File: src/rtl/stdp_synapse.sv
// Input synapse stage: weighted sum of pre-synaptic spikes into a saturated 8-bit current,
// with trace-based STDP weight adaptation and a direct weight write port.
module stdp_synapse #(
  parameter int unsigned N_IN      = 4,
  parameter int unsigned AW        = 2,
  parameter int unsigned W_INIT    = 32,
  parameter int unsigned W_MAX     = 255,
  parameter int unsigned TRACE_SET = 128,
  parameter int unsigned TAU_SHIFT = 2,
  parameter int unsigned A_SHIFT   = 3
) (
  input  logic              clk,
  input  logic              rst_n,
  input  logic [N_IN-1:0]   pre_spike,
  input  logic              post_spike,
  input  logic              learn_en,
  input  logic              wr_en,
  input  logic [AW-1:0]     wr_addr,
  input  logic [7:0]        wr_data,
  output logic [7:0]        current,
  output logic [8*N_IN-1:0] weights
);

  localparam int unsigned SUM_W = 12;
  localparam int unsigned ACC_W = 10;
  localparam logic [7:0]  W_MAX_B  = 8'(W_MAX);
  localparam logic [7:0]  W_INIT_B = 8'(W_INIT);
  localparam logic [7:0]  TRACE_B  = 8'(TRACE_SET);

  logic [7:0]       w_q      [N_IN];
  logic [7:0]       w_d      [N_IN];
  logic [7:0]       pre_tr_q [N_IN];
  logic [7:0]       pre_tr_d [N_IN];
  logic [7:0]       post_tr_q;
  logic [7:0]       post_tr_d;
  logic [7:0]       cur_d;
  logic [SUM_W-1:0] sum;
  logic [7:0]       wr_val;

  // Exponential-ish decay; a non-zero trace whose shifted step is 0 still drops by 1
  function automatic logic [7:0] decay(input logic [7:0] tr);
    logic [7:0] step;
    step = tr >> TAU_SHIFT;
    if (tr != 8'd0 && step == 8'd0) decay = tr - 8'd1;
    else                            decay = tr - step;
  endfunction

  function automatic logic [7:0] adapt(input logic [7:0] w, input logic [7:0] dp,
                                       input logic [7:0] dd);
    logic signed [ACC_W-1:0] acc;
    acc = signed'(ACC_W'(w)) + signed'(ACC_W'(dp)) - signed'(ACC_W'(dd));
    if (acc < 10'sd0)                            adapt = 8'd0;
    else if (acc > signed'(ACC_W'(W_MAX_B)))     adapt = W_MAX_B;
    else                                         adapt = acc[7:0];
  endfunction

  assign wr_val = (wr_data > W_MAX_B) ? W_MAX_B : wr_data;

  // Next-state: current from pre-update weights, trace reload/decay, STDP, write override
  always_comb begin
    sum       = '0;
    post_tr_d = post_spike ? TRACE_B : decay(post_tr_q);
    for (int i = 0; i < N_IN; i++) begin
      w_d[i]      = w_q[i];
      pre_tr_d[i] = pre_spike[i] ? TRACE_B : decay(pre_tr_q[i]);
      if (pre_spike[i]) sum = sum + SUM_W'(w_q[i]);
      if (learn_en)
        w_d[i] = adapt(w_q[i],
                       post_spike   ? (pre_tr_q[i] >> A_SHIFT) : 8'd0,
                       pre_spike[i] ? (post_tr_q   >> A_SHIFT) : 8'd0);
      if (wr_en && int'(wr_addr) == i) w_d[i] = wr_val;
    end
    cur_d = (sum > SUM_W'(255)) ? 8'hFF : sum[7:0];
  end

  always_ff @(posedge clk) begin
    if (!rst_n) begin
      current   <= 8'd0;
      post_tr_q <= 8'd0;
      for (int i = 0; i < N_IN; i++) begin
        w_q[i]      <= W_INIT_B;
        pre_tr_q[i] <= 8'd0;
      end
    end else begin
      current   <= cur_d;
      post_tr_q <= post_tr_d;
      for (int i = 0; i < N_IN; i++) begin
        w_q[i]      <= w_d[i];
        pre_tr_q[i] <= pre_tr_d[i];
      end
    end
  end

  for (genvar g = 0; g < N_IN; g++) begin : g_wout
    assign weights[8*g +: 8] = w_q[g];
  end

endmodule

File: config.mk
export PLATFORM = ihp-sg13g2
export DESIGN_NAME = stdp_synapse
export DESIGN_NICKNAME = d
export VERILOG_FILES = /design/src/rtl/stdp_synapse.sv
export SDC_FILE = /design/constraint.sdc
export NUM_CORES = 1
export LEC_CHECK = 0
export BUFFER_PORTS_ARGS = -buffer_cell sg13g2_buf_4
export CORE_AREA = 22 22 184 187
export CTS_BUF_LIST = sg13g2_buf_4
export CTS_CLUSTER_DIAMETER = 200
export DETAILED_ROUTE_END_ITERATION = 7
export DIE_AREA = 0 0 206 209
export PLACE_DENSITY = 0.8
export SYNTH_ARGS = -nofsm -noshare
export SYNTH_HDL_FRONTEND = slang
export SYNTH_SLANG_ARGS = --single-unit
File: constraint.sdc
create_clock -name clk -period 5.75 [get_ports clk]
set_clock_uncertainty 0.05 [all_clocks]
set_input_delay 0.2875 -clock clk [delete_from_list [all_inputs] [get_ports clk]]
set_output_delay 0.2875 -clock clk [all_outputs]
set_load 0.01 [all_outputs]
* Yosys cells after proc, flatten, opt, wreduce, memory -nomap -nowiden *
Memory sizes are Yosys's and may differ from the RTL's.
Cells that the tools add are included.

storage, ports and cells
  bits in latches = 0
  RAM bits = 64
  ROM bits = 0
  input port bits = 19
  memories kept = 2
  register bits = 16
  output and inout bits = 40

operators by class
  reductions and logical operators = 21
  bitwise operators = 9
  order comparisons = 9
  div/mod/pow operators = 0
  muxes and demuxes = 49
  add/sub/neg operators = 21
  equality and inequality tests = 3
  shift-type cells = 0
  multiply operators = 0

memories
  name      words  bits a word  read ports  clocked after memory_dff  write ports  line  text
  pre_tr_q  4      8            4           0                         4            32    logic [7:0] pre_tr_q [N_IN];
  w_q       4      8            4           0                         4            30    logic [7:0] w_q [N_IN];

operators with widths
  kind                                                                               count
  8-bit two-way mux                                                                  36
  10-bit by 9-bit greater-than comparator with 1-bit output (second input constant)  4
  8-bit zero test                                                                    5
  10-bit by 1-bit less-than comparator with 1-bit output (second input constant)     4
  5-bit two-way mux                                                                  8
  8-bit nonzero test                                                                 5
  8-bit by 1-bit subtractor with 8-bit output (second input constant)                5
  8-bit by 6-bit subtractor with 8-bit output                                        5
  9-bit by 5-bit subtractor with 10-bit output                                       4
  8-bit by 5-bit adder with 9-bit output                                             4
  12-bit by 8-bit adder with 12-bit output                                           2
  12-bit two-way mux                                                                 2
  12-bit by 8-bit greater-than comparator with 1-bit output (second input constant)  1
  8-bit by 8-bit adder with 9-bit output                                             1
  1-bit logical AND                                                                  9
  9-bit two-way mux                                                                  1
  1-bit OR                                                                           8
  2-bit equality test (second input constant)                                        2
  2-bit by 1-bit equality test with 1-bit output (second input constant)             1
  2-bit zero test                                                                    1
  1-bit two-way mux                                                                  2
  2-bit OR reduction                                                                 1
  1-bit NOT                                                                          1

* Longest topological paths before layout *
Gate-level depths: netlist of run 1.
An unclocked memory read counts as a cell.

  word-level depth = 10
  depth in mapped cells = 21

* Worst setup path after synthesis of run 1 *
No wires, ideal clock.

  path type = reg2reg
  start point = memory w_q[0][0]
  end point = register current[5]
  arrival time = 2423 ps
  stages on the path, launching flop included = 20
  data required time = 5583 ps
  slack = 3160 ps
  path through = dfrbpq_1 buf_8 a22oi_1 buf_4 nor2_1 mux2_1 or4_1 buf_2 nor4_1 nor4_1 a221oi_1 nor3_1 o21ai_1 a21o_1 nand3_1 buf_1 a22oi_1 nand4_1 o21ai_1 a21o_1

RTL lines
  item                  line  text
  from (decl)           30
  to (signal assigned)  85    current <= cur_d;
  to (decl)             20    output logic [7:0] current,

==> results of run 1 <==
[layout by cell type, fill, tap and decap left out, types with 41 or more instances in the layout]
cell / n
sg13g2_buf_1: 83
sg13g2_a21oi_1: 122
sg13g2_nor3_1: 41
sg13g2_nand3_1: 45
sg13g2_xnor2_1: 65
sg13g2_buf_4: 75
sg13g2_dfrbpq_1: 80
sg13g2_nor2b_1: 54
sg13g2_inv_1: 44
sg13g2_nor2_1: 123
sg13g2_nand2_1: 147
sg13g2_o21ai_1: 112
sg13g2_tiehi: 80
[power by group through the flow]
stage,clock (mW),combinational [mW],sequential [mW]
2_1_floorplan,0,0.795,0.904
3_3_place_gp,0,0.981,0.937
3_5_place_dp,0,1.00,0.939
4_1_cts,0.249,1.01,0.929
5_1_grt,0.269,1.13,0.938
6_report,0.239,1.02,0.929
[metal layers]
| layer | GRT usage [%] | vias up | routed length, um |
|---|---|---|---|
| Metal1 | - | 4474 | - |
| Metal2 | 25.7 | 3887 | 16700 |
| Metal3 | 14.6 | 342 | 13000 |
| Metal4 | 0.333 | 10 | 2160 |
| Metal5 | 0 | - | 70 |
[cell families after synthesis]
logic type	after synthesis	share of synthesized area [%]
simple gates	566	32.5
compound gates	331	22.2
buf+inv	173	8.50
xor+xnor	98	9.46
flops	80	26.1
mux	10	1.21
other cells	1	0.0483
[sequential cells by signal, indices dropped and copies added, names as in the netlist]
name	flops
current	8
post_tr_q	8
pre_tr_q	32
w_q	32
[critical path, stage by stage (launching register included)]
cell	delay [ns]
sg13g2_dfrbpq_1	0.19
sg13g2_buf_1	0.16
sg13g2_a22oi_1	0.22
sg13g2_nor2_1	0.18
sg13g2_mux2_1	0.20
sg13g2_or4_1	0.32
sg13g2_nor4_1	0.18
sg13g2_nor4_1	0.09
sg13g2_a221oi_1	0.30
sg13g2_nor3_1	0.12
sg13g2_o21ai_1	0.18
sg13g2_a21o_1	0.19
sg13g2_nand3_1	0.20
sg13g2_a22oi_1	0.16
sg13g2_o21ai_1	0.22
sg13g2_a21oi_1	0.11
[Yosys cell counts]
cell,instances
sg13g2_and3_1,23
sg13g2_o21ai_1,112
sg13g2_nor3_1,41
sg13g2_a21o_1,29
sg13g2_and2_1,30
sg13g2_mux2_1,10
sg13g2_nand2b_1,34
sg13g2_nand4_1,12
sg13g2_nor2_1,123
sg13g2_inv_1,44
sg13g2_tiehi,1
sg13g2_nand2_1,147
sg13g2_or4_1,1
sg13g2_xor2_1,33
sg13g2_nor4_2,1
sg13g2_a22oi_1,40
sg13g2_nand3_1,45
sg13g2_a21oi_1,122
sg13g2_nor4_1,14
sg13g2_a221oi_1,28
sg13g2_buf_4,3
sg13g2_buf_8,4
sg13g2_nand3b_1,14
sg13g2_nor3_2,1
sg13g2_xnor2_1,65
sg13g2_inv_2,1
sg13g2_dfrbpq_1,80
sg13g2_or3_1,6
sg13g2_buf_1,113
sg13g2_and4_1,3
sg13g2_or2_1,16
sg13g2_nor2b_1,54
sg13g2_nor2_2,1
sg13g2_buf_2,8
[worst max path at each step]
stage,from,endpoint,slack [ns],cells after the start
finish,w_q[0][1]$_SDFFE_PN0P_,current[3]$_SDFF_PN0_,2.55,15
global route,w_q[0][1]$_SDFFE_PN0P_,current[4]$_SDFF_PN0_,2.26,15
CTS,w_q[0][1]$_SDFFE_PN0P_,current[4]$_SDFF_PN0_,2.61,15
detailed placement,w_q[0][1]$_SDFFE_PN0P_,current[4]$_SDFF_PN0_,2.63,15
global placement,w_q[0][1]$_SDFFE_PN0P_,current[4]$_SDFF_PN0_,2.79,15
floorplan,w_q[0][0]$_SDFFE_PN0P_,current[5]$_SDFF_PN0_,3.16,19
[area by class of cell]
class / count / share of cell area (%)
multi-input combinational: 1005 / 60.4
clock buffer: 17 / 1.52
sequential: 80 / 24.1
timing repair buffer: 141 / 8.88
tie: 80 / 3.57
inverter: 45 / 1.52
[stage by stage]
step	cell area [um^2]	hold slack, ns
5_1_grt	16300	0.0757
3_5_place_dp	16000	0.316
6_report	16300	0.123
4_1_cts	16300	0.0947
2_1_floorplan	15600	0.273
3_3_place_gp	16000	0.316
==> impl_results.html, run 1 <==
<table>
<tr><th>Metric</th><th>Value</th></tr>
<tr><th colspan="2">Hold path</th></tr>
<tr><td>Start point of the worst hold path</td><td>rst_n</td></tr>
<tr><td>Hold Path Stages</td><td>3</td></tr>
<tr><td>Worst hold-check path type</td><td>in2reg</td></tr>
<tr><td>Hold path endpoint</td><td>w_q[3][6]$_SDFFE_PN0P_</td></tr>
<tr><th colspan="2">Die</th></tr>
<tr><td>Core Rows</td><td>43</td></tr>
<tr><td>Starting density of the core</td><td>a little under three fifths</td></tr>
<tr><td>Num ports</td><td>59</td></tr>
<tr><td>Die height</td><td>between 200 and 250 um</td></tr>
<tr><td>Core footprint</td><td>0.0263 mm^2</td></tr>
<tr><td>Die extent in x</td><td>206 um</td></tr>
<tr><td>Die Footprint</td><td>0.0431 mm^2</td></tr>
<tr><td>Number of well-tap cells placed</td><td>0</td></tr>
<tr><th colspan="2">CTS</th></tr>
<tr><td>Clock-pin slew on the worst setup and hold paths</td><td>around 0.05 ns</td></tr>
<tr><td>Post-CTS Repair Setup Buffers</td><td>0</td></tr>
<tr><td>Clk sink count</td><td>80</td></tr>
<tr><td>Clock root buffer</td><td>sg13g2_buf_4</td></tr>
<tr><td>Number of buffers created by CTS</td><td>17</td></tr>
<tr><td>TritonCTS clock tree</td><td>built</td></tr>
<tr><td>Depth of the CTS H-tree</td><td>4</td></tr>
<tr><td>Count of cells resized by post-cts repair</td><td>0</td></tr>
<tr><td>Largest buffer count on any clock path</td><td>2</td></tr>
<tr><td>Clock insertion delay at the later pin of the skew report</td><td>around 0.30 ns</td></tr>
<tr><td>Hold-fix buffers at CTS</td><td>0</td></tr>
<tr><th colspan="2">Final layout</th></tr>
<tr><td>Filler-free cell count of the finished design</td><td>1368</td></tr>
<tr><td>Fraction of final layout cells sized beyond drive strength 1</td><td>5.77%</td></tr>
<tr><td>Multi-input combinational cell area</td><td>0.00983 mm^2</td></tr>
<tr><td>Final antenna diode count</td><td>0</td></tr>
<tr><td>Layout overhead on the synthesized area</td><td>8.21%</td></tr>
<tr><td>Layout net count</td><td>roughly 1.4k</td></tr>
<tr><td>Final-layout fill cell count</td><td>1524</td></tr>
<tr><td>Layout Utilization</td><td>61.9%</td></tr>
<tr><td>Area taken by flip-flops and latches</td><td>0.00392 mm^2</td></tr>
<tr><th colspan="2">Placed design</th></tr>
<tr><td>Worst slack, placed</td><td>2.63 ns</td></tr>
<tr><td>Total placed cells including tap cells</td><td>1351</td></tr>
<tr><td>Final HPWL DP</td><td>~25000 um</td></tr>
<tr><td>IO Port Bufs</td><td>58</td></tr>
<tr><td>Weighted congestion at the end of routability-driven global placement</td><td>a little under 0.5</td></tr>
<tr><th colspan="2">Critical path</th></tr>
<tr><td>Depth of the most critical reg-to-reg path</td><td>15</td></tr>
<tr><td>Kind of start point of the critical path</td><td>flip-flop</td></tr>
<tr><td>Kind of end point of the critical path</td><td>flip-flop</td></tr>
<tr><td>R2R Setup Slk</td><td>2.55 ns</td></tr>
<tr><td>Arrival time at the worst endpoint</td><td>about 3.3 ns</td></tr>
<tr><td>Worst setup path class</td><td>reg2reg</td></tr>
<tr><td>RR Endpoint</td><td>current[3]$_SDFF_PN0_</td></tr>
<tr><td>Data required time at the worst endpoint</td><td>slightly below 6 ns</td></tr>
<tr><td>Largest fanout on the critical path</td><td>8</td></tr>
<tr><td>Reg-to-reg critical path startpoint</td><td>w_q[0][1]$_SDFFE_PN0P_</td></tr>
<tr><th colspan="2">Global routing</th></tr>
<tr><td>First-pass GRT wire length</td><td>50800 um</td></tr>
<tr><td>Number of global-route vias before repair</td><td>8124</td></tr>
<tr><td>All-Layer GR Usage</td><td>9.85%</td></tr>
<tr><td>Number of antenna violations at the first check in global routing</td><td>0</td></tr>
<tr><td>Largest net degree at the start of global routing</td><td>17</td></tr>
<tr><td>Global-route congestion overflow total</td><td>0</td></tr>
<tr><th colspan="2">Yosys</th></tr>
<tr><td>Most area-hungry cell type in the Yosys netlist</td><td>sg13g2_dfrbpq_1</td></tr>
<tr><td>Mean post-synth cell area</td><td>between 10 and 15 um^2</td></tr>
<tr><td>Number of unique standard cell types used by synthesis</td><td>34</td></tr>
<tr><td>Synth area leaders</td><td>sg13g2_dfrbpq_1 26%, sg13g2_a21oi_1 7.4%, sg13g2_nand2_1 7.1%, sg13g2_o21ai_1 6.8%, sg13g2_xnor2_1 6.3%</td></tr>
<tr><td>Netlist area before placement</td><td>0.0150 mm^2</td></tr>
<tr><td>Seq cells post-synth</td><td>80</td></tr>
<tr><td>Register area share after synthesis</td><td>26.1%</td></tr>
<tr><td>Yosys Warn Count</td><td>1</td></tr>
<tr><td>Top cell type's share of synthesized area</td><td>26.1%</td></tr>
<tr><td>Number of standard cells after synthesis</td><td>1259</td></tr>
<tr><th colspan="2">Timing</th></tr>
<tr><td>Transition at the pin with the smallest max-transition slack</td><td>0.547 ns</td></tr>
<tr><td>Period minus WS final</td><td>3.20 ns</td></tr>
<tr><td>Max-slew violation count</td><td>0</td></tr>
<tr><td>Fraction of the cycle the final worst path needs</td><td>between 50% and 60%</td></tr>
<tr><td>Number of endpoints with negative hold slack in the final report</td><td>0</td></tr>
<tr><td>Max-fanout violation count</td><td>1</td></tr>
<tr><td>Post-route setup slack</td><td>2.55 ns</td></tr>
<tr><td>RSZ-0062 raised after global routing</td><td>no</td></tr>
<tr><td># setup viols final</td><td>0</td></tr>
<tr><td>Post-Route Setup TNS</td><td>0 ns</td></tr>
<tr><td>Tightest slew margin relative to the limit</td><td>78.2%</td></tr>
<tr><td>Highest clock rate</td><td>313 MHz</td></tr>
<tr><th colspan="2">Power and ir drop</th></tr>
<tr><td>Net switching power</td><td>between 0.7 and 0.8 mW</td></tr>
<tr><td>Peak supply drop</td><td>2140 uV</td></tr>
<tr><td>Share of power burned in registers</td><td>42.4%</td></tr>
<tr><td>Comb pwr share</td><td>46.7%</td></tr>
<tr><td>Switching Share</td><td>35.8%</td></tr>
<tr><td>Share of power burned in the clock network</td><td>10.9%</td></tr>
<tr><td>Internal power summed over all cells</td><td>about 1.4 mW</td></tr>
<tr><td>Cell Pwr Density</td><td>~130 mW/mm^2</td></tr>
<tr><td>Reported leakage power</td><td>just under 700 nW</td></tr>
<tr><td>Total design power</td><td>2.19 mW</td></tr>
<tr><th colspan="2">Drt</th></tr>
<tr><td>Number of nets with antenna violations after detailed routing</td><td>0</td></tr>
<tr><td>Drt wl/cell</td><td>23.3 um</td></tr>
<tr><td>Iteration count of the initial detailed-routing pass</td><td>5</td></tr>
<tr><td>First-iteration detailed-routing DRC count</td><td>427</td></tr>
<tr><td>Total Wirelength</td><td>31900 um</td></tr>
<tr><td>DR vias/cell</td><td>6.37</td></tr>
<tr><td># DRC</td><td>0</td></tr>
<tr><td>Routed vias</td><td>around 8.7k</td></tr>
<tr><th colspan="2">Run status</th></tr>
<tr><td>Violated checks</td><td>fanout limit</td></tr>
<tr><td>Run status</td><td>finished, violations left</td></tr>
<tr><th colspan="2">Run</th></tr>
<tr><td>Number of max-capacitance violations reported</td><td>0</td></tr>
</table>
Power figures use the tool's default switching activity.
==> run 2: changes to the inputs <==
Settings changed: ABC_AREA set to 1, CORE_AREA 22 22 184 187 to 22 22 175 178, DIE_AREA 0 0 206 209 to 0 0 197 200, PLACE_DENSITY 0.8 to 0.82.
Clock period 5.75 ns to 2.83 ns, I/O delays scaled along.
==> run 2 against run 1 <==
Against the previous run: the flow still finishes with violations (fanout limit); worst setup slack worse by 2.2 ns; sequential cell count unchanged; clock-buffer cell count unchanged; sequential share of layout area up 3.0 points; critical path depth up 6; synthesized area down 13%; final cell count down 11%; power rose to 3.1 times the previous value; via count down 21%; highest routed layer is now Metal4; global-route usage down 1.3 points.
==> impl_results.html, run 2 <==
<table>
<tr><th>Metric</th><th>Value</th></tr>
<tr><th colspan="2">Yosys</th></tr>
<tr><td>Ys flop type</td><td>sg13g2_dfrbpq_1 (unchanged)</td></tr>
<tr><td>Register area share after synthesis</td><td>30.1% (was 26.1%)</td></tr>
<tr><td>Synth area leaders</td><td>sg13g2_dfrbpq_1 30%, sg13g2_nand2_1 9.9%, sg13g2_xnor2_1 8.0%, sg13g2_a21oi_1 6.8%, sg13g2_nand3_1 5.8% (was sg13g2_dfrbpq_1 26%, sg13g2_a21oi_1 7.4%, sg13g2_nand2_1 7.1%, sg13g2_o21ai_1 6.8%, sg13g2_xnor2_1 6.3%)</td></tr>
<tr><td>Library cell with the highest instance count after synthesis</td><td>sg13g2_nand2_1 (unchanged)</td></tr>
<tr><td>Top cell type's share of synthesized area</td><td>30.1% (was 26.1%)</td></tr>
<tr><td>List of most frequent post-synthesis cells</td><td>177 x sg13g2_nand2_1, 124 x sg13g2_inv_1, 98 x sg13g2_a21oi_1 (was 147 x sg13g2_nand2_1, 123 x sg13g2_nor2_1, 122 x sg13g2_a21oi_1)</td></tr>
<tr><td>Number of unique standard cell types used by synthesis</td><td>31 (was 34)</td></tr>
<tr><td>Most area-hungry cell type in the Yosys netlist</td><td>sg13g2_dfrbpq_1 (unchanged)</td></tr>
<tr><td>Number of standard cells after synthesis</td><td>1077 (was 1259)</td></tr>
<tr><td>Mean post-synth cell area</td><td>12.1 um^2 (was 11.9 um^2)</td></tr>
<tr><td>Seq cells post-synth</td><td>80 (unchanged)</td></tr>
<tr><td>Yosys Warn Count</td><td>1 (unchanged)</td></tr>
<tr><td>Netlist area before placement</td><td>0.0130 mm^2 (was 0.0150 mm^2)</td></tr>
<tr><th colspan="2">Critical path</th></tr>
<tr><td>CP Capture Point</td><td>w_q[2][6]$_SDFFE_PN0P_ (was current[3]$_SDFF_PN0_)</td></tr>
<tr><td>Kind of end point of the critical path</td><td>flip-flop (unchanged)</td></tr>
<tr><td>Kind of start point of the critical path</td><td>primary input (was flip-flop)</td></tr>
<tr><td>Critical path, cell by cell</td><td>dlygate4sd3_1, buf_4, buf_1, nand2_1, xnor2_1, xnor2_1, xor2_1, a21oi_1, nor2_1, a21oi_1, nor2b_1, a21o_1, nand2_1, a21oi_1, inv_1, nor2_1, inv_1, nor2_2, nand3b_1, nand3_1, a21oi_1 (was buf_1, a22oi_1, nor2_1, mux2_1, or4_1, nor4_1, nor4_1, a221oi_1, nor3_1, o21ai_1, a21o_1, nand3_1, a22oi_1, o21ai_1, a21oi_1)</td></tr>
<tr><td>Worst setup path class</td><td>in2reg (was reg2reg)</td></tr>
<tr><td>Arrival time at the worst endpoint</td><td>2.62 ns (was 3.31 ns)</td></tr>
<tr><td>Depth of the most critical reg-to-reg path</td><td>29 (was 15)</td></tr>
<tr><td>R2R Setup Slk</td><td>0.39 ns (was 2.55 ns)</td></tr>
<tr><td>Slowest cell on the critical path</td><td>sg13g2_dlygate4sd3_1 (was sg13g2_or4_1)</td></tr>
<tr><td>Biggest cell delay along the critical path</td><td>0.35 ns (was 0.32 ns)</td></tr>
<tr><td>Reg-to-reg critical path startpoint</td><td>w_q[0][1]$_SDFFE_PN0P_ (unchanged)</td></tr>
<tr><td>Worst setup path start</td><td>post_spike (was w_q[0][1]$_SDFFE_PN0P_)</td></tr>
<tr><td>Largest fanout on the critical path</td><td>7 (was 8)</td></tr>
<tr><td>Data required time at the worst endpoint</td><td>2.95 ns (was 5.87 ns)</td></tr>
<tr><td>RR Endpoint</td><td>current[7]$_SDFF_PN0_ (was current[3]$_SDFF_PN0_)</td></tr>
<tr><td>Most repeated library cell on the critical path</td><td>sg13g2_a21oi_1</td></tr>
<tr><th colspan="2">Timing</th></tr>
<tr><td>Highest clock rate</td><td>401 MHz</td></tr>
<tr><td>Max-slew violation count</td><td>0 (unchanged)</td></tr>
<tr><td># setup viols final</td><td>0 (unchanged)</td></tr>
<tr><td>WHS</td><td>0.0510 ns (was 0.123 ns)</td></tr>
<tr><td>RSZ-0062 raised after global routing</td><td>no (unchanged)</td></tr>
<tr><td>Transition at the pin with the smallest max-transition slack</td><td>0.374 ns (was 0.547 ns)</td></tr>
<tr><td>Tightest slew margin relative to the limit</td><td>85.1% (was 78.2%)</td></tr>
<tr><td>Max-fanout violation count</td><td>1 (unchanged)</td></tr>
<tr><td>Post-Route Setup TNS</td><td>0 ns (unchanged)</td></tr>
<tr><td>Number of endpoints with negative hold slack in the final report</td><td>0 (unchanged)</td></tr>
<tr><td>Post-route setup slack</td><td>0.334 ns (was 2.55 ns)</td></tr>
<tr><td>Fraction of the cycle the final worst path needs</td><td>88.2%</td></tr>
<tr><td>Period minus WS final</td><td>2.50 ns</td></tr>
<tr><th colspan="2">Die</th></tr>
<tr><td>Core Rows</td><td>41 (was 43)</td></tr>
<tr><td>Die extent in x</td><td>197 um (was 206 um)</td></tr>
<tr><td>Starting density of the core</td><td>55.1% (was 57.2%)</td></tr>
<tr><td>Number of well-tap cells placed</td><td>0 (unchanged)</td></tr>
<tr><td>Die Footprint</td><td>0.0394 mm^2 (was 0.0431 mm^2)</td></tr>
<tr><td>Die height</td><td>200 um (was 209 um)</td></tr>
<tr><td>Num ports</td><td>59 (unchanged)</td></tr>
<tr><td>Core footprint</td><td>0.0237 mm^2 (was 0.0263 mm^2)</td></tr>
<tr><th colspan="2">Global routing</th></tr>
<tr><td>Number of antenna violations at the first check in global routing</td><td>0 (unchanged)</td></tr>
<tr><td>First-pass GRT wire length</td><td>39800 um (was 50800 um)</td></tr>
<tr><td>Global-route congestion overflow total</td><td>0 (unchanged)</td></tr>
<tr><td>All-Layer GR Usage</td><td>8.58% (was 9.85%)</td></tr>
<tr><td>Number of global-route vias before repair</td><td>6619 (was 8124)</td></tr>
<tr><td>Largest net degree at the start of global routing</td><td>17 (unchanged)</td></tr>
<tr><th colspan="2">Power and ir drop</th></tr>
<tr><td>Peak supply drop</td><td>6240 uV (was 2140 uV)</td></tr>
<tr><td>Reported leakage power</td><td>628 nW (was 680 nW)</td></tr>
<tr><td>Cell Pwr Density</td><td>464 mW/mm^2 (was 135 mW/mm^2)</td></tr>
<tr><th colspan="2">Drt</th></tr>
<tr><td>Length of routed Metal4 wiring</td><td>1050 um (was 2160 um)</td></tr>
<tr><td>Routed vias</td><td>6841 (was 8713)</td></tr>
<tr><td>Number of nets with antenna violations after detailed routing</td><td>0 (unchanged)</td></tr>
<tr><td>Total Wirelength</td><td>24800 um (was 31900 um)</td></tr>
<tr><td>First-iteration detailed-routing DRC count</td><td>391 (was 427)</td></tr>
<tr><td>Sum of Metal3 wire segment lengths after detailed routing</td><td>10500 um (was 13000 um)</td></tr>
<tr><td>Wire length on Metal2</td><td>13300 um (was 16700 um)</td></tr>
<tr><td>DR vias/cell</td><td>5.63 (was 6.37)</td></tr>
<tr><td>Drt wl/cell</td><td>20.4 um (was 23.3 um)</td></tr>
<tr><td># DRC</td><td>0 (unchanged)</td></tr>
<tr><td>Iteration count of the initial detailed-routing pass</td><td>5 (unchanged)</td></tr>
<tr><th colspan="2">Final layout</th></tr>
<tr><td>Layout Utilization</td><td>61.0% (was 61.9%)</td></tr>
<tr><td>Leading registers by flop count</td><td>pre_tr_q (32), w_q (32) (unchanged)</td></tr>
<tr><td>Fraction of final layout cells sized beyond drive strength 1</td><td>11.5% (was 5.77%)</td></tr>
<tr><td>Layout overhead on the synthesized area</td><td>10.8% (was 8.21%)</td></tr>
<tr><td>Final antenna diode count</td><td>0 (unchanged)</td></tr>
<tr><td>Filler-free cell count of the finished design</td><td>1215 (was 1368)</td></tr>
<tr><td>Highest-count cells in the layout ignoring fill and taps</td><td>177 x sg13g2_nand2_1, 124 x sg13g2_inv_1, 98 x sg13g2_a21oi_1, 83 x sg13g2_nand3_1 (was 147 x sg13g2_nand2_1, 123 x sg13g2_nor2_1, 122 x sg13g2_a21oi_1, 112 x sg13g2_o21ai_1, 83 x sg13g2_buf_1)</td></tr>
<tr><td>Commonest non-fill, non-tap cell in the layout</td><td>sg13g2_nand2_1 (unchanged)</td></tr>
<tr><td>Layout net count</td><td>1236 (was 1389)</td></tr>
<tr><th colspan="2">CTS</th></tr>
<tr><td>Depth of the CTS H-tree</td><td>4 (unchanged)</td></tr>
<tr><td>Number of buffers created by CTS</td><td>17 (unchanged)</td></tr>
<tr><td>Count of cells resized by post-cts repair</td><td>0 (unchanged)</td></tr>
<tr><td>Clock insertion delay at the later pin of the skew report</td><td>0.29 ns (was 0.30 ns)</td></tr>
<tr><td>Largest buffer count on any clock path</td><td>2 (unchanged)</td></tr>
<tr><td>Clk sink count</td><td>80 (unchanged)</td></tr>
<tr><td>TritonCTS clock tree</td><td>built (unchanged)</td></tr>
<tr><td>Clock root buffer</td><td>sg13g2_buf_4 (unchanged)</td></tr>
<tr><td>Clock-pin slew on the worst setup and hold paths</td><td>0.05 ns (about the same)</td></tr>
<tr><th colspan="2">Hold path</th></tr>
<tr><td>Worst hold-check path type</td><td>in2reg (unchanged)</td></tr>
<tr><th colspan="2">Placed design</th></tr>
<tr><td>Weighted congestion at the end of routability-driven global placement</td><td>0.508 (was 0.495)</td></tr>
<tr><td>Total placed cells including tap cells</td><td>1196 (was 1351)</td></tr>
<tr><td>IO Port Bufs</td><td>58 (unchanged)</td></tr>
<tr><td>Worst slack, placed</td><td>0.406 ns (was 2.63 ns)</td></tr>
<tr><td>Final HPWL DP</td><td>20300 um (was 25300 um)</td></tr>
<tr><th colspan="2">Run status</th></tr>
<tr><td>Run status</td><td>finished, violations left (unchanged)</td></tr>
<tr><td>Violated checks</td><td>fanout limit (unchanged)</td></tr>
<tr><th colspan="2">Run</th></tr>
<tr><td>Number of max-capacitance violations reported</td><td>0 (unchanged)</td></tr>
</table>
## run 2: kinds of logic after synthesis
| kind of cell | count (synthesis) | share of synthesized area (%) |
|---|---|---|
| and+or+nand+nor | 499 | 32.5 |
| AOI/OAI and AO/OA | 205 | 15.3 |
| buffers and inverters | 178 | 9.40 |
| xor gates and xnor gates | 114 | 12.7 |
| DFF | 80 | 30.1 |
| other | 1 | 0.0557 |
## run 2: worst min path at each step
stage	cells after the start	from	end
2_1_floorplan	1	rst_n	current[7]$_SDFF_PN0_
3_3_place_gp	2	pre_tr_q[2][0]$_SDFF_PP0_	pre_tr_q[2][0]$_SDFF_PP0_
3_5_place_dp	2	pre_tr_q[3][0]$_SDFF_PP0_	pre_tr_q[3][0]$_SDFF_PP0_
4_1_cts	4	pre_spike[2]	pre_tr_q[2][5]$_SDFF_PP0_
5_1_grt	3	wr_data[7]	w_q[2][7]$_SDFFE_PN0P_
6_report	4	pre_spike[2]	pre_tr_q[2][5]$_SDFF_PP0_
## run 2: worst max-delay path, delay by kind of cell
kind                   cells  cell delay (ns)
buffers and inverters      5             0.77
AND/OR/NAND/NOR            8             0.82
AO/OA/AOI/OAI              5             0.46
XOR/XNOR                   3             0.42
## run 2: routing by layer
metal | vias to the layer above | part of all wire, % | GRT usage [%]
Metal5 | - | 0 | 0
Metal4 | 0 | 4.2 | 0.0807
Metal1 | 3721 | - | -
Metal2 | 2962 | 53 | 22.4
Metal3 | 158 | 42 | 13.0
## run 2: area by class of cell
class / count / area (um^2)
Fill cell: 1385 / 9220
Sequential cell: 80 / 3920
Clock buffer: 17 / 247
Multi-Input combinational cell: 818 / 7880
Timing Repair Buffer: 96 / 1140
Tie cell: 80 / 581
Inverter: 124 / 675
## run 2: where the power goes
group / internal (mW) / total [mW] / switching (mW)
logic: 1.72 / 3.82 / 2.10
registers: 2.07 / 2.39 / 0.319
clock network: 0.219 / 0.487 / 0.268
total: 4.01 / 6.70 / 2.68
## run 2: metrics by stage
step / total power, mW / instance area (um^2)
6_report: 6.70 / 14400
5_1_grt: 7.26 / 14400
2_1_floorplan: 5.41 / 13600
4_1_cts: 6.70 / 14400
3_5_place_dp: 6.19 / 14200
3_3_place_gp: 6.08 / 14200
## run 2: timing repair
| item | in CTS | in global routing |
|---|---|---|
| hold buffers | 2 | 0 |
| endpoints found under the hold margin | 3 | 0 |
| setup buffers | 0 | 0 |
==> run 3: changes to the inputs <==
Settings changed: PLACE_DENSITY 0.82 to 0.86.
==> run 3 against run 2 <==
Against the previous run: the run still ends with fanout limit unresolved; critical path depth down 1; worst setup slack worse by 0.087 ns; power up 0.48%; sequential cell count unchanged; design area about the same; non-clock buffer count unchanged; register-to-register slack worse by 0.12 ns; die area unchanged; critical endpoint is now w_q[2][7]$_SDFFE_PN0P_; highest routed layer is now Metal5.
==> impl_results.html, run 3 (synthesis gave the netlist of run 2 again) <==
<table>
<tr><th>Metric</th><th>Value</th></tr>
<tr><th colspan="2">Run status</th></tr>
<tr><td>Run status</td><td>finished, violations left (unchanged)</td></tr>
<tr><td>Violated checks</td><td>fanout limit (unchanged)</td></tr>
<tr><th colspan="2">Global routing</th></tr>
<tr><td>Number of global-route vias before repair</td><td>6663 (was 6619)</td></tr>
<tr><td>Global-route congestion overflow total</td><td>0 (unchanged)</td></tr>
<tr><td>Number of antenna violations at the first check in global routing</td><td>0 (unchanged)</td></tr>
<tr><td>Largest net degree at the start of global routing</td><td>17 (unchanged)</td></tr>
<tr><td>All-Layer GR Usage</td><td>8.83% (was 8.58%)</td></tr>
<tr><td>First-pass GRT wire length</td><td>40800 um (was 39800 um)</td></tr>
<tr><th colspan="2">Drt</th></tr>
<tr><td># DRC</td><td>0 (unchanged)</td></tr>
<tr><td>Iteration count of the initial detailed-routing pass</td><td>5 (unchanged)</td></tr>
<tr><td>Number of nets with antenna violations after detailed routing</td><td>0 (unchanged)</td></tr>
<tr><td>First-iteration detailed-routing DRC count</td><td>397 (was 391)</td></tr>
<tr><td>Total Wirelength</td><td>25500 um (was 24800 um)</td></tr>
<tr><td>DR vias/cell</td><td>5.75 (was 5.63)</td></tr>
<tr><td>Drt wl/cell</td><td>21.0 um (was 20.4 um)</td></tr>
<tr><td>Routed vias</td><td>6992 (was 6841)</td></tr>
<tr><th colspan="2">CTS</th></tr>
<tr><td>Clk sink count</td><td>80 (unchanged)</td></tr>
<tr><td>TritonCTS clock tree</td><td>built (unchanged)</td></tr>
<tr><td>Clock root buffer</td><td>sg13g2_buf_4 (unchanged)</td></tr>
<tr><td>Count of cells resized by post-cts repair</td><td>0 (unchanged)</td></tr>
<tr><td>Number of buffers created by CTS</td><td>17 (unchanged)</td></tr>
<tr><td>Clock insertion delay at the later pin of the skew report</td><td>0.30 ns (was 0.29 ns)</td></tr>
<tr><td>Post-CTS Repair Setup Buffers</td><td>0 (unchanged)</td></tr>
<tr><td>Largest buffer count on any clock path</td><td>2 (unchanged)</td></tr>
<tr><td>Clock-pin slew on the worst setup and hold paths</td><td>0.05 ns (about the same)</td></tr>
<tr><td>Hold-fix buffers at CTS</td><td>2 (unchanged)</td></tr>
<tr><td>Depth of the CTS H-tree</td><td>4 (unchanged)</td></tr>
<tr><th colspan="2">Final layout</th></tr>
<tr><td>Layout net count</td><td>1236 (unchanged)</td></tr>
<tr><td>Filler-free cell count of the finished design</td><td>1215 (unchanged)</td></tr>
<tr><td>Leading registers by flop count</td><td>pre_tr_q (32), w_q (32) (unchanged)</td></tr>
<tr><td>Fraction of final layout cells sized beyond drive strength 1</td><td>11.7% (was 11.5%)</td></tr>
<tr><td>Layout overhead on the synthesized area</td><td>10.9% (was 10.8%)</td></tr>
<tr><td>Commonest non-fill, non-tap cell in the layout</td><td>sg13g2_nand2_1 (unchanged)</td></tr>
<tr><td>Highest-count cells in the layout ignoring fill and taps</td><td>177 x sg13g2_nand2_1, 124 x sg13g2_inv_1, 98 x sg13g2_a21oi_1, 83 x sg13g2_nand3_1 (unchanged)</td></tr>
<tr><td>Final antenna diode count</td><td>0 (unchanged)</td></tr>
<tr><th colspan="2">Critical path</th></tr>
<tr><td>Worst setup path class</td><td>in2reg (unchanged)</td></tr>
<tr><td>Worst setup path start</td><td>post_spike (unchanged)</td></tr>
<tr><td>R2R Setup Slk</td><td>0.27 ns (was 0.39 ns)</td></tr>
<tr><td>Kind of end point of the critical path</td><td>flip-flop (unchanged)</td></tr>
<tr><td>RR Endpoint</td><td>current[3]$_SDFF_PN0_ (was current[7]$_SDFF_PN0_)</td></tr>
<tr><td>Kind of start point of the critical path</td><td>primary input (unchanged)</td></tr>
<tr><td>Most repeated library cell on the critical path</td><td>sg13g2_a21oi_1 (unchanged)</td></tr>
<tr><td>Biggest cell delay along the critical path</td><td>0.36 ns (was 0.35 ns)</td></tr>
<tr><td>Arrival time at the worst endpoint</td><td>2.70 ns (was 2.62 ns)</td></tr>
<tr><td>Reg-to-reg critical path startpoint</td><td>w_q[0][1]$_SDFFE_PN0P_ (unchanged)</td></tr>
<tr><td>Critical path, cell by cell</td><td>dlygate4sd3_1, buf_4, buf_2, nand2_1, xnor2_1, xnor2_1, xor2_1, a21oi_1, nor2_1, a21oi_1, nor2b_1, a21o_1, nand2_1, a21oi_1, inv_1, nand2_1, nor3_1, nor3_2, nand3b_1, a21oi_1 (was dlygate4sd3_1, buf_4, buf_1, nand2_1, xnor2_1, xnor2_1, xor2_1, a21oi_1, nor2_1, a21oi_1, nor2b_1, a21o_1, nand2_1, a21oi_1, inv_1, nor2_1, inv_1, nor2_2, nand3b_1, nand3_1, a21oi_1)</td></tr>
<tr><td>Slowest cell on the critical path</td><td>sg13g2_dlygate4sd3_1 (unchanged)</td></tr>
<tr><td>CP Capture Point</td><td>w_q[2][7]$_SDFFE_PN0P_ (was w_q[2][6]$_SDFFE_PN0P_)</td></tr>
<tr><td>Largest fanout on the critical path</td><td>8 (was 7)</td></tr>
<tr><td>Depth of the most critical reg-to-reg path</td><td>25 (was 29)</td></tr>
<tr><td>Data required time at the worst endpoint</td><td>2.95 ns (about the same)</td></tr>
<tr><th colspan="2">Placed design</th></tr>
<tr><td>Final HPWL DP</td><td>20800 um (was 20300 um)</td></tr>
<tr><td>IO Port Bufs</td><td>58 (unchanged)</td></tr>
<tr><td>Total placed cells including tap cells</td><td>1195 (was 1196)</td></tr>
<tr><td>Worst slack, placed</td><td>0.336 ns (was 0.406 ns)</td></tr>
<tr><td>Weighted congestion at the end of routability-driven global placement</td><td>0.506 (was 0.508)</td></tr>
<tr><th colspan="2">Timing</th></tr>
<tr><td>Tightest slew margin relative to the limit</td><td>82.1% (was 85.1%)</td></tr>
<tr><td>Highest clock rate</td><td>387 MHz (was 401 MHz)</td></tr>
<tr><td>Transition at the pin with the smallest max-transition slack</td><td>0.449 ns (was 0.374 ns)</td></tr>
<tr><td># setup viols final</td><td>0 (unchanged)</td></tr>
<tr><td>Number of endpoints with negative hold slack in the final report</td><td>0 (unchanged)</td></tr>
<tr><td>Period minus WS final</td><td>2.58 ns (was 2.50 ns)</td></tr>
<tr><td>Max-fanout violation count</td><td>1 (unchanged)</td></tr>
<tr><td>Max-slew violation count</td><td>0 (unchanged)</td></tr>
<tr><td>Post-Route Setup TNS</td><td>0 ns (unchanged)</td></tr>
<tr><td>Post-route setup slack</td><td>0.247 ns (was 0.334 ns)</td></tr>
<tr><td>Fraction of the cycle the final worst path needs</td><td>91.3% (was 88.2%)</td></tr>
<tr><td>RSZ-0062 raised after global routing</td><td>no (unchanged)</td></tr>
<tr><th colspan="2">Die</th></tr>
<tr><td>Number of well-tap cells placed</td><td>0 (unchanged)</td></tr>
<tr><td>Num ports</td><td>59 (unchanged)</td></tr>
<tr><td>Die Footprint</td><td>0.0394 mm^2 (unchanged)</td></tr>
<tr><td>Core Rows</td><td>41 (unchanged)</td></tr>
<tr><td>Die extent in x</td><td>197 um (unchanged)</td></tr>
<tr><td>Core footprint</td><td>0.0237 mm^2 (unchanged)</td></tr>
<tr><td>Starting density of the core</td><td>55.1% (unchanged)</td></tr>
<tr><td>Die height</td><td>200 um (unchanged)</td></tr>
<tr><th colspan="2">Power and ir drop</th></tr>
<tr><td>Cell Pwr Density</td><td>466 mW/mm^2 (was 464 mW/mm^2)</td></tr>
<tr><td>Reported leakage power</td><td>633 nW (was 628 nW)</td></tr>
<tr><td>Peak supply drop</td><td>8640 uV (was 6240 uV)</td></tr>
<tr><th colspan="2">Run</th></tr>
<tr><td>Number of max-capacitance violations reported</td><td>0 (unchanged)</td></tr>
<tr><th colspan="2">Hold path</th></tr>
<tr><td>Worst hold-check path type</td><td>in2reg (unchanged)</td></tr>
</table>
run 3: cell count changes in the layout (fill, tap and decap cells not counted):
cell                  delta
sg13g2_buf_2             +2
sg13g2_buf_1             -3
sg13g2_dlygate4sd3_1     +1
run 3: where the power goes:
group          switching, mW  internal [mW]  total (mW)
registers              0.325           2.07        2.39
logic                   2.13           1.73        3.86
clock network          0.261          0.219       0.480
run 3: worst min path at each step:
stage                               from                   endpoint  slack, ns  cells after the start
2_1_floorplan                      rst_n      current[7]$_SDFF_PN0_       0.19                      1
3_3_place_gp     post_tr_q[0]$_SDFF_PP0_    post_tr_q[0]$_SDFF_PP0_       0.25                      2
3_5_place_dp   pre_tr_q[0][0]$_SDFF_PP0_  pre_tr_q[0][0]$_SDFF_PP0_       0.26                      2
4_1_cts                       wr_data[4]     w_q[2][4]$_SDFFE_PN0P_       0.02                      3
5_1_grt                       wr_data[4]     w_q[3][4]$_SDFFE_PN0P_      0.003                      3
6_report                    pre_spike[2]  pre_tr_q[2][5]$_SDFF_PP0_       0.04                      4
run 3: through the flow:
stage	utilization, %	cell area [um^2]	power, mW	hold WS [ns]
after floorplan	-	13600	5.41	0.190
after global placement	59.8	14200	6.06	0.253
after detailed placement	59.8	14200	6.21	0.260
after CTS	61.0	14400	6.72	0.0179
after global routing	61.1	14500	7.29	0.00254
final	61.1	14500	6.73	0.0426
run 3: critical path, delay by kind of cell:
family	cells	cell delay, ns
AO/OA/AOI/OAI	5	0.51
buffers and inverters	4	0.68
XOR/XNOR	3	0.44
AND/OR/NAND/NOR	8	0.93
run 3: cell type report:
class | count | area, um^2
fill | 1349 | 9200
multi-input combinational | 818 | 7880
inverter | 124 | 675
timing repair buffer | 96 | 1150
sequential | 80 | 3920
clock buffer | 17 | 247
tie | 80 | 581
run 3: per-layer routing:
metal | vias to the layer above | global-route usage, % | routed length [um]
Metal4 | 9 | 0.265 | 1550
Metal3 | 263 | 13.0 | 10400
Metal2 | 2982 | 23.4 | 13500
Metal5 | - | 0 | 64
Metal1 | 3738 | - | -
